===== src/rtl/mem_arbiter.sv =====
// Two-requester arbiter in front of a single-port memory: instruction fetch (I)
// and load/store (D) share one access per cycle, read data returns one cycle later.
module mem_arbiter #(
    parameter int N         = 32,
    parameter int M         = 10,
    parameter int PRIO_MODE = 0,
    parameter int CNT_W     = 16
) (
    input  logic             clk,
    input  logic             rst_n,
    input  logic             i_req,
    input  logic [M+1:0]     i_addr,
    output logic             i_ready,
    output logic             i_rvalid,
    output logic [N-1:0]     i_rdata,
    input  logic             d_req,
    input  logic             d_we,
    input  logic [M+1:0]     d_addr,
    input  logic [N-1:0]     d_mask,
    input  logic [N-1:0]     d_wdata,
    output logic             d_ready,
    output logic             d_rvalid,
    output logic [N-1:0]     d_rdata,
    output logic [M+1:0]     mem_address,
    output logic [N-1:0]     mem_mask,
    output logic             mem_wf,
    output logic [N-1:0]     mem_w,
    input  logic [N-1:0]     mem_v,
    output logic [CNT_W-1:0] conflict_cnt
);

    typedef enum logic {SIDE_I, SIDE_D} side_t;

    side_t          last_grant;
    logic           gnt_i, gnt_d;
    logic           rv_i, rv_d;
    logic [N-1:0]   hold_i, hold_d;

    // Grants are gated by rst_n so nothing reaches memory while reset is low.
    always_comb begin
        gnt_i = 1'b0;
        gnt_d = 1'b0;
        if (rst_n) begin
            if (i_req && d_req) begin
                if (PRIO_MODE == 1 || last_grant == SIDE_I) gnt_d = 1'b1;
                else                                        gnt_i = 1'b1;
            end else if (i_req) begin
                gnt_i = 1'b1;
            end else if (d_req) begin
                gnt_d = 1'b1;
            end
        end
    end

    assign i_ready = gnt_i;
    assign d_ready = gnt_d;

    always_comb begin
        mem_address = '0;
        mem_mask    = '0;
        mem_wf      = 1'b0;
        mem_w       = '0;
        if (gnt_i) begin
            mem_address = i_addr;
        end else if (gnt_d) begin
            mem_address = d_addr;
            mem_wf      = d_we;
            mem_mask    = d_mask;
            mem_w       = d_wdata;
        end
    end

    // rv_i / rv_d together form the response-owner register (neither set = NONE).
    always_ff @(posedge clk or negedge rst_n) begin
        if (!rst_n) begin
            rv_i         <= 1'b0;
            rv_d         <= 1'b0;
            last_grant   <= SIDE_D;
            conflict_cnt <= '0;
            hold_i       <= '0;
            hold_d       <= '0;
        end else begin
            rv_i <= gnt_i;
            rv_d <= gnt_d && !d_we;
            if (gnt_i)      last_grant <= SIDE_I;
            else if (gnt_d) last_grant <= SIDE_D;
            if (i_req && d_req && conflict_cnt != {CNT_W{1'b1}})
                conflict_cnt <= conflict_cnt + 1'b1;
            if (rv_i) hold_i <= mem_v;
            if (rv_d) hold_d <= mem_v;
        end
    end

    assign i_rvalid = rv_i;
    assign d_rvalid = rv_d;
    // Owner sees memory data live; the other side keeps its last response.
    assign i_rdata  = rv_i ? mem_v : hold_i;
    assign d_rdata  = rv_d ? mem_v : hold_d;

endmodule


===== config.mk =====
export PLATFORM = asap7
export DESIGN_NAME = mem_arbiter
export DESIGN_NICKNAME = d
export VERILOG_FILES = /design/src/rtl/mem_arbiter.sv
export SDC_FILE = /design/constraint.sdc
export NUM_CORES = 1
export LEC_CHECK = 0
export BUFFER_PORTS_ARGS = -buffer_cell BUFx2_ASAP7_75t_R
export CAP_MARGIN = 20
export CORE_MARGIN = 2.5
export CORE_UTILIZATION = 49
export CORNER = BC
export DETAILED_ROUTE_END_ITERATION = 16
export PLACE_DENSITY = 0.95
export SLEW_MARGIN = 25
export SYNTH_ARGS = -nofsm -noshare
export SYNTH_HDL_FRONTEND = slang
export SYNTH_SLANG_ARGS = --single-unit

===== constraint.sdc =====
# times in ps, capacitances in fF
create_clock -name clk -period 470 [get_ports clk]
set_input_delay 94 -clock clk [delete_from_list [all_inputs] [get_ports clk]]
set_output_delay 94 -clock clk [all_outputs]
set_load 3 [all_outputs]

==> qor.csv, run 1 <==
metric,value,unit
status,"finished, final reports clean",
vias_per_cell,6.41,
yosys.area.top_type,DFFASRHQNx1,
cellInternalPower,0.627,mW
fin_worst_skew,3.19,ps
areaGrowthSynthToFinish,44.5,%
seq_power_share,40.0,%
path_buf_inv,2,
slew_headroom,44.3,%
clock_latency,48,ps
ys.flop_type,DFFASRHQNx1,
p_sw,0.389,mW
grtUsagem3,17.3,%
synth_top_area_share,51.9,%
critPathKind,primary input to output pin,
sw_frac_of_total,38.3,%
synth-compound-area-share,15.5,%
wl_per_cell,2.72,microns
cts_setup_buffers,0,
cts.sinks,83,
track_usage,10.2,%
drt-pass1-iter-count,4,
dpl.hpwl,1940,microns
layout_min_cycle_time,392,ps
detail-route-antenna-nets,0,
synthCells,396,
gp_congestion,0.679,
synth-seq-cells,83,
die_h,16.1,microns
cp.arrival,298,ps
yosys_warnings,1,
rsz0062_at_grt,false,
avgSynthCellArea,0.153,sq um
htreeDepth,3,
synth_comb_area_leader,simple AND/OR/NAND/NOR gates,
num_antenna_cells,0,
cts_root_buffer,BUFx4,
final.setup.tns,0,ps
final.period_utilization,83.5,%
vias,5357,
worstHoldPathType,flip-flop to flip-flop,
p_leak,46.8,nW
cts.path.max_buffers,2,
synth-simple-area-share,24.4,%
startpoint_type,primary input,
die_w,16.1,microns
cp_max_fo,79,
wl,2270,microns
cts_buffers,9,
numPortBuffers,285,
cts_tree,built,
first_global_vias,5276,
dieArea,260,sq um
max_stage_delay,93,ps
synth_most_common_cell,DFFASRHQNx1,
endpoint_kind,output pin,
synth_area_leaders,"DFFASRHQNx1 52%, OA21x2 11%, AND2x2 9.7%, NAND2x1 9.5%, BUFx2 2.9%",
setup_viol,0,
grt_max_degree,80,
clkTransAtPathRegs,20,ps
combPwrFrac,42.4,%
crit_path_cell_trace,BUFx2 -> OA211x2 -> AO22x1 -> BUFx2,
nets,876,
cp_top_family,compound AO/OA/AOI/OAI gates,
drv_cap,0,
ys_top_cells_by_count,"83 x DFFASRHQNx1, 67 x AND2x2, 66 x NAND2x1",
synth-async-reset-ratio,100,%
grt.busiest_layer,M3,
synth_xor_area_share,2.77,%
cpMaxStageDelayCell,OA211x2,
hold_slack,36.2,ps
drc,0,
core.rowCount,40,
hold_viol,0,
start_util,50.7,%
slew_violations,0,
pwr_density_cell,11600,nW/um^2
netlist_area,60.6,sq um
clkPwrFrac,17.7,%
grt_pass1_wl,3260,microns
post_synth_num_cell_types,29,
ioPinCount,286,
gr-total-overflow,0,
drt_iter0_drc,147,
hold_buffers,0,
ys_seq_area_share,51.9,%
cpMostUsedCell,BUFx2,
use_m2,15.8,%
cp_data_required_time,376,ps
worst_pin_slew,178,ps
fmax,2550,MHz
gr-usage-m4,11.0,%
cts-resized-gates,0,
synthAdderAreaFrac,0,%
drive_gt1_share,59.7,%
fp.coreArea,120,sq um
peakVddDrop,6550,uV
logic make-up (layout without fill, tap and decap cells):
group	count (synthesis)	in the layout
flip-flops	83	83
other	1	83
buffers and inverters	51	329
XOR/XNOR	10	10
AO/OA/AOI/OAI	87	87
AND/OR/NAND/NOR	164	164
cell usage in the layout (no fill, tap or decap), drive strengths merged, types with 4 or more instances in the layout:
master,n
AND2,67
AND3,5
AO22,12
BUF,301
DFFASRHQN,83
INV,27
NAND2,66
NOR2,4
OA21,64
OR3,6
OR4,6
TIEHI,83
XNOR2,10
final cells by class:
cell class                 instances  area (sq um)
tap                               80          2.33
inverter                          23          1.01
clock inverter                     5         0.729
clock buffer                      11          1.33
fill                             577          32.0
multi-input combinational        261          25.9
timing repair buffer             290          21.2
sequential                        83          31.5
tie                               83          3.63
path summary, 6_finish.rpt:
check                                          endpoint  cells past startpoint  slack [ps]                        start
max in group asynchronous  conflict_cnt[14]$_DFFE_PN0P_                      2         320                        rst_n
min reg2reg                        hold_i[24]$_DFF_PN0_                      1          36         hold_i[24]$_DFF_PN0_
max reg2reg                 conflict_cnt[4]$_DFFE_PN0P_                      4         254  conflict_cnt[6]$_DFFE_PN0P_
min in group asynchronous          hold_d[28]$_DFF_PN0_                      1          49                        rst_n
max                                      mem_address[7]                      4          78                        rst_n
min                                hold_i[24]$_DFF_PN0_                      1          36         hold_i[24]$_DFF_PN0_
state kept, by name, summed over array words and instances, names as in the netlist:
name / flops
hold_d: 32
hold_i: 32
last_grant: 1
d_rvalid: 1
i_rvalid: 1
conflict_cnt: 16
worst register-to-register path: cells and delay by family (launching register included):
| family | cells | stage delay (ps) |
|---|---|---|
| simple gates | 3 | 118 |
| flops | 1 | 62 |
| xor+xnor | 1 | 22 |
metrics by stage:
step	instances	util, %	setup slack (ps)	total power [mW]	cell area [sq um]
final	836	73.3	77.6	1.02	87.6
after CTS	836	73.3	83.7	1.02	87.6
after global placement	820	71.5	90.6	0.836	85.5
after floorplan	478	-	159	0.690	64.2
after detailed placement	820	71.5	85.6	0.844	85.5
after global routing	836	73.3	70.4	1.05	87.6
power by group through the flow:
stage | Combinational (mW) | Sequential [mW] | Clock, mW
2_1_floorplan | 0.286 | 0.404 | 0
3_3_place_gp | 0.426 | 0.410 | 0
3_5_place_dp | 0.432 | 0.413 | 0
5_1_grt | 0.450 | 0.411 | 0.189
4_1_cts | 0.434 | 0.406 | 0.181
6_report | 0.431 | 0.406 | 0.180
per-layer routing:
metal	up-vias	wire (microns)
M5	4	272
M2	2724	577
M6	0	4
M7	-	0
M3	558	914
M4	170	502
M1	1901	-
Power figures use the tool's default switching activity.
==> inputs of run 2 (changes only) <==
--- a/config.mk
+++ b/config.mk
@@ -8,10 +8,10 @@
 export BUFFER_PORTS_ARGS = -buffer_cell BUFx2_ASAP7_75t_R
 export CAP_MARGIN = 20
 export CORE_MARGIN = 2.5
-export CORE_UTILIZATION = 49
+export CORE_UTILIZATION = 41
 export CORNER = BC
 export DETAILED_ROUTE_END_ITERATION = 16
-export PLACE_DENSITY = 0.95
+export PLACE_DENSITY = 0.89
 export SLEW_MARGIN = 25
 export SYNTH_ARGS = -nofsm -noshare
 export SYNTH_HDL_FRONTEND = slang
==> constraint.sdc (replaced) <==
# times in ps, capacitances in fF
create_clock -name clk -period 330 [get_ports clk]
set_input_delay 66 -clock clk [delete_from_list [all_inputs] [get_ports clk]]
set_output_delay 66 -clock clk [all_outputs]
set_load 3 [all_outputs]
==> run 2 against run 1 <==
Sequential power up 42%. Combinational power up 41%. Non-clock buffer count up 1. Sequential share of layout area down 0.23 points. Total power up 42%. Register-to-register slack worse by 140 ps. Die area up 13%. Clock-buffer cell count up 2. Via count down 1.2%. Critical path type is now flip-flop to output pin.
==> qor.csv, run 2 (synthesis gave the netlist of run 1 again) <==
metric,value,unit,change
numPortBuffers,285,,unchanged
grt_pass1_wl,3100,microns,was 3260 microns
nets,877,,was 876
gr-total-overflow,0,,unchanged
drive_gt1_share,59.7,%,unchanged
cts-resized-gates,0,,unchanged
final_common_cell,BUFx2,,unchanged
p_leak,47.2,nW,was 46.8 nW
worstHoldPathType,primary input to async pin,,was flip-flop to flip-flop
track_usage,8.63,%,was 10.2%
place_area,86.1,sq um,was 85.5 sq um
fin_worst_skew,2.73,ps,was 3.19 ps
gp_congestion,0.587,,was 0.679
wl_per_cell,2.55,microns,was 2.72 microns
clock_latency,47,ps,was 48 ps
peakVddDrop,3960,uV,was 6550 uV
slew_headroom,40.5,%,was 44.3%
grt_max_degree,86,,was 80
setup_viol,0,,unchanged
cp_data_required_time,264,ps,was 376 ps
cellInternalPower,0.913,mW,was 0.627 mW
final.setup.tns,0,ps,unchanged
worst_pin_slew,190,ps,was 178 ps
p_sw,0.529,mW,was 0.389 mW
worstRegToRegCells,4,,unchanged
core.rowCount,44,,was 40
startpoint_type,flip-flop,,was primary input
seq_power_share,40.1,%,was 40.0%
areaGrowthSynthToFinish,45.4,%,was 44.5%
cts_buffers,9,,unchanged
fillers,762,,was 577
top_regs,"hold_d: 32 flops, hold_i: 32 flops, conflict_cnt: 16 flops",,unchanged
final_cell_mix,"285 x BUFx2, 83 x DFFASRHQNx1, 83 x TIEHIx1",,unchanged
hold_buffers,0,,unchanged
clkPwrFrac,17.8,%,was 17.7%
num_antenna_cells,0,,unchanged
start_util,42.2,%,was 50.7%
pwr_density_cell,16400,nW/um^2,was 11600 nW/um^2
endpoint_kind,output pin,,unchanged
sw_frac_of_total,36.7,%,was 38.3%
wl,2150,microns,was 2270 microns
first_global_vias,5055,,was 5276
drt_iter0_drc,176,,was 147
layout_min_cycle_time,294,ps,
vias_per_cell,6.27,,was 6.41
htreeDepth,3,,unchanged
dpl.hpwl,1860,microns,was 1940 microns
cts.sinks,83,,unchanged
drt-pass1-iter-count,4,,unchanged
critPathKind,flip-flop to output pin,,was primary input to output pin
drc,0,,unchanged
cts_setup_buffers,0,,unchanged
vias,5294,,was 5357
combPwrFrac,42.1,%,was 42.4%
stdcell_area,88.2,sq um,was 87.6 sq um
fp.coreArea,144,sq um,was 120 sq um
drv_cap,0,,unchanged
r2r_slack,114,ps,was 254 ps
final.period_utilization,89.1,%,
dieArea,294,sq um,was 260 sq um
die_w,17.2,microns,was 16.1 microns
cts_root_buffer,BUFx4,,unchanged
cts.path.max_buffers,2,,unchanged
detail-route-antenna-nets,0,,unchanged
status,"finished, final reports clean",,unchanged
finalCoreUtilization,61.3,%,was 73.3%
dp_cells,829,,was 820
die_h,17.2,microns,was 16.1 microns
ioPinCount,286,,unchanged
fmax,3400,MHz,
clkTransAtPathRegs,17,ps,was 20 ps
slew_violations,0,,unchanged
hold_viol,0,,unchanged
rsz0062_at_grt,false,,unchanged
cp.arrival,228,ps,was 298 ps
finalNonFillerCells,844,,was 836
cts_tree,built,,unchanged
cp_max_fo,28,,was 79
==> run 2: changes by cell type in the layout (fill, tap and decap cells not counted), sizes merged <==
cell	previous run	this run
INV	27	24
BUF	301	304
==> run 2: path summary, 6_finish.rpt <==
check | to | start
setup reg to reg | conflict_cnt[4]$_DFFE_PN0P_ | conflict_cnt[6]$_DFFE_PN0P_
hold / removal | hold_d[29]$_DFF_PN0_ | rst_n
setup / recovery | mem_w[19] | last_grant$_DFFE_PN1P_
max in group asynchronous | hold_i[1]$_DFF_PN0_ | rst_n
min in group clk | hold_i[2]$_DFF_PN0_ | mem_v[2]
hold reg to reg | hold_i[24]$_DFF_PN0_ | hold_i[24]$_DFF_PN0_
==> run 2: stage by stage <==
stage	setup slack [ps]	hold WS [ps]	power, mW
floorplan	74.7	40.2	0.983
global placement	55.9	36.1	1.19
finish	36.0	30.3	1.44
detailed placement	54.1	36.4	1.20
CTS	34.0	28.9	1.45
global route	27.4	28.4	1.49
==> run 2: cell type report <==
| type | count | area, sq um | area share (%) |
|---|---|---|---|
| sequential | 83 | 31.5 | 35.7 |
| inverter | 23 | 1.01 | 1.14 |
| tap | 88 | 2.57 | 2.91 |
| multi-input combinational | 261 | 25.9 | 29.4 |
| timing repair buffer | 291 | 21.5 | 24.4 |
| clock inverter | 2 | 0.394 | 0.447 |
| clock buffer | 13 | 1.68 | 1.90 |
| tie | 83 | 3.63 | 4.12 |
==> run 2: power groups by stage <==
stage | sequential, mW | clock [mW] | combinational [mW]
global placement | 0.584 | 0 | 0.607
finish | 0.578 | 0.256 | 0.608
floorplan | 0.576 | 0 | 0.407
detailed placement | 0.587 | 0 | 0.613
CTS | 0.578 | 0.261 | 0.614
global route | 0.584 | 0.272 | 0.638
==> run 2: layer usage <==
| layer | vias up | global-route usage, % | wire [microns] |
|---|---|---|---|
| M1 | 1901 | - | - |
| M2 | 2676 | 14.1 | 586 |
| M3 | 523 | 13.9 | 831 |
| M4 | 176 | 8.73 | 449 |
| M5 | 12 | 6.38 | 260 |
| M6 | 6 | 0.826 | 21 |
| M7 | - | 0 | 0 |
==> run 2: critical path, stage by stage, from the launching register on <==
cell         delay (ps)
DFFASRHQNx1          54
OA211x2              52
BUFx3                33
AND2x2               19
BUFx2                17
==> inputs of run 3 (changes only) <==
--- a/config.mk
+++ b/config.mk
@@ -6,12 +6,11 @@
 export NUM_CORES = 1
 export LEC_CHECK = 0
 export BUFFER_PORTS_ARGS = -buffer_cell BUFx2_ASAP7_75t_R
-export CAP_MARGIN = 20
 export CORE_MARGIN = 2.5
-export CORE_UTILIZATION = 41
+export CORE_UTILIZATION = 49
 export CORNER = BC
 export DETAILED_ROUTE_END_ITERATION = 16
-export PLACE_DENSITY = 0.89
+export PLACE_DENSITY = 0.95
 export SLEW_MARGIN = 25
 export SYNTH_ARGS = -nofsm -noshare
 export SYNTH_HDL_FRONTEND = slang
==> constraint.sdc (replaced) <==
# times in ps, capacitances in fF
create_clock -name clk -period 350 [get_ports clk]
set_input_delay 70 -clock clk [delete_from_list [all_inputs] [get_ports clk]]
set_output_delay 70 -clock clk [all_outputs]
set_load 3 [all_outputs]
==> run 3 against run 2 <==
Global-route usage is 1.5 points higher. Utilization is 12 points higher. Setup slack better by 12 ps. Hold slack better by 6.1 ps. Die area is 12% lower. Via count is 1.2% higher. Clock skew is 0.37 ps higher. Sequential share of layout area is 0.17 points higher. Sequential cell count stayed put. Critical path type unchanged.
==> qor.csv, run 3 (synthesis gave the netlist of run 1 again) <==
metric,value,unit,change
die_h,16.1,microns,was 17.2 microns
core.rowCount,40,,was 44
num_antenna_cells,0,,unchanged
gp_congestion,0.676,,was 0.587
hold_buffers,0,,unchanged
peakVddDrop,8240,uV,was 3960 uV
drive_gt1_share,59.8,%,was 59.7%
status,"finished, final reports clean",,unchanged
critPathKind,flip-flop to output pin,,unchanged
cp_data_required_time,280,ps,was 264 ps
worst_pin_slew,119,ps,was 190 ps
drc,0,,unchanged
sw_frac_of_total,37.5,%,was 36.7%
finalCoreUtilization,73.4,%,was 61.3%
clkTransAtPathRegs,18,ps,was 17 ps
cts_buffers,9,,unchanged
fmax,3320,MHz,
power,1.35,mW,was 1.44 mW
p_sw,0.506,mW,was 0.529 mW
ioPinCount,286,,unchanged
vias,5355,,was 5294
numPortBuffers,285,,unchanged
drt_iter0_drc,101,,was 176
post-route-worst-setup-slack,48.4,ps,was 36.0 ps
vias_per_cell,6.38,,was 6.27
startpoint_type,flip-flop,,unchanged
areaGrowthSynthToFinish,44.8,%,was 45.4%
top_regs,"hold_d: 32 flops, hold_i: 32 flops, conflict_cnt: 16 flops",,unchanged
cts.sinks,83,,unchanged
grt_max_degree,86,,unchanged
cts.path.max_buffers,2,,unchanged
fin_worst_skew,3.09,ps,was 2.73 ps
track_usage,10.2,%,was 8.63%
hold_depth,3,,
cp.arrival,232,ps,was 228 ps
drt-pass1-iter-count,4,,unchanged
combPwrFrac,42.7,%,was 42.1%
slew_violations,0,,unchanged
r2r_slack,138,ps,was 114 ps
detail-route-antenna-nets,0,,unchanged
dpl.hpwl,1980,microns,was 1860 microns
slew_headroom,62.7,%,was 40.5%
cts_tree,built,,unchanged
die_w,16.1,microns,was 17.2 microns
pwr_density_cell,15400,nW/um^2,was 16400 nW/um^2
cts_root_buffer,BUFx4,,unchanged
final_common_cell,BUFx2,,unchanged
hold_viol,0,,unchanged
final_cell_mix,"287 x BUFx2, 83 x DFFASRHQNx1, 83 x TIEHIx1",,"was 285 x BUFx2, 83 x DFFASRHQNx1, 83 x TIEHIx1"
start_util,50.7,%,was 42.2%
cp_max_fo,25,,was 28
wl,2270,microns,was 2150 microns
p_leak,47.3,nW,was 47.2 nW
dieArea,260,sq um,was 294 sq um
fp.coreArea,120,sq um,was 144 sq um
setup_viol,0,,unchanged
grt_pass1_wl,3270,microns,was 3100 microns
worstHoldPathType,primary input to flip-flop,,was primary input to async pin
cts-resized-gates,0,,unchanged
htreeDepth,3,,unchanged
layout_min_cycle_time,302,ps,
first_global_vias,5385,,was 5055
wl_per_cell,2.71,microns,was 2.55 microns
worstRegToRegCells,4,,unchanged
endpoint_kind,output pin,,unchanged
final.setup.tns,0,ps,unchanged
nets,879,,was 877
seq_power_share,40.5,%,was 40.1%
drv_cap,0,,unchanged
cellInternalPower,0.844,mW,was 0.913 mW
cts_setup_buffers,0,,unchanged
final.period_utilization,86.2,%,
dp_slack,74.6,ps,was 54.1 ps
rsz0062_at_grt,false,,unchanged
clkPwrFrac,16.8,%,was 17.8%
gr-total-overflow,0,,unchanged
clock_latency,47,ps,about the same
run 3: cell type report:
cell class,instances,area (sq um)
fill,589,31.8
sequential,83,31.5
multi-input combinational,261,25.9
timing repair buffer,293,21.7
tie,83,3.63
tap,80,2.33
clock buffer,13,1.47
inverter,23,1.01
clock inverter,3,0.248
run 3: path summary, 6_finish.rpt:
path | to | start
worst min register to register | hold_i[2]$_DFF_PN0_ | hold_i[2]$_DFF_PN0_
worst max register to register | conflict_cnt[4]$_DFFE_PN0P_ | conflict_cnt[6]$_DFFE_PN0P_
worst max-delay path | i_rdata[29] | i_rvalid$_DFF_PN0_
min in group asynchronous | hold_d[24]$_DFF_PN0_ | rst_n
worst min-delay path | hold_i[2]$_DFF_PN0_ | mem_v[2]
max in group asynchronous | last_grant$_DFFE_PN1P_ | rst_n
run 3: stage by stage:
step	hold slack, ps	cell area (sq um)	std cells
6_report	36.4	87.7	839
5_1_grt	33.7	87.7	839
4_1_cts	34.6	87.7	839
3_5_place_dp	36.7	86.0	823
3_3_place_gp	36.3	86.0	823
2_1_floorplan	41.1	64.2	478
run 3: metal layers:
layer,GRT usage [%],part of all wire (%),routed length [microns],up-vias
M1,-,-,-,1907
M2,15.0,25,560,2735
M3,17.4,40,920,525
M4,10.9,22,491,174
M5,7.86,13,290,10
M6,0.390,0.35,8,4
M7,0,0,0,-
run 3: power by group through the flow:
stage / Clock, mW / Sequential [mW] / Combinational, mW
floorplan: 0 / 0.543 / 0.384
global placement: 0 / 0.552 / 0.572
detailed placement: 0 / 0.556 / 0.580
CTS: 0.230 / 0.546 / 0.581
global route: 0.240 / 0.553 / 0.602
finish: 0.227 / 0.547 / 0.577
run 3: critical path: stages (launching register included):
cell and delay [ps]:
DFFASRHQNx1 86, BUFx6f 35, NAND2x1 17, OA21x2 18, BUFx2 18
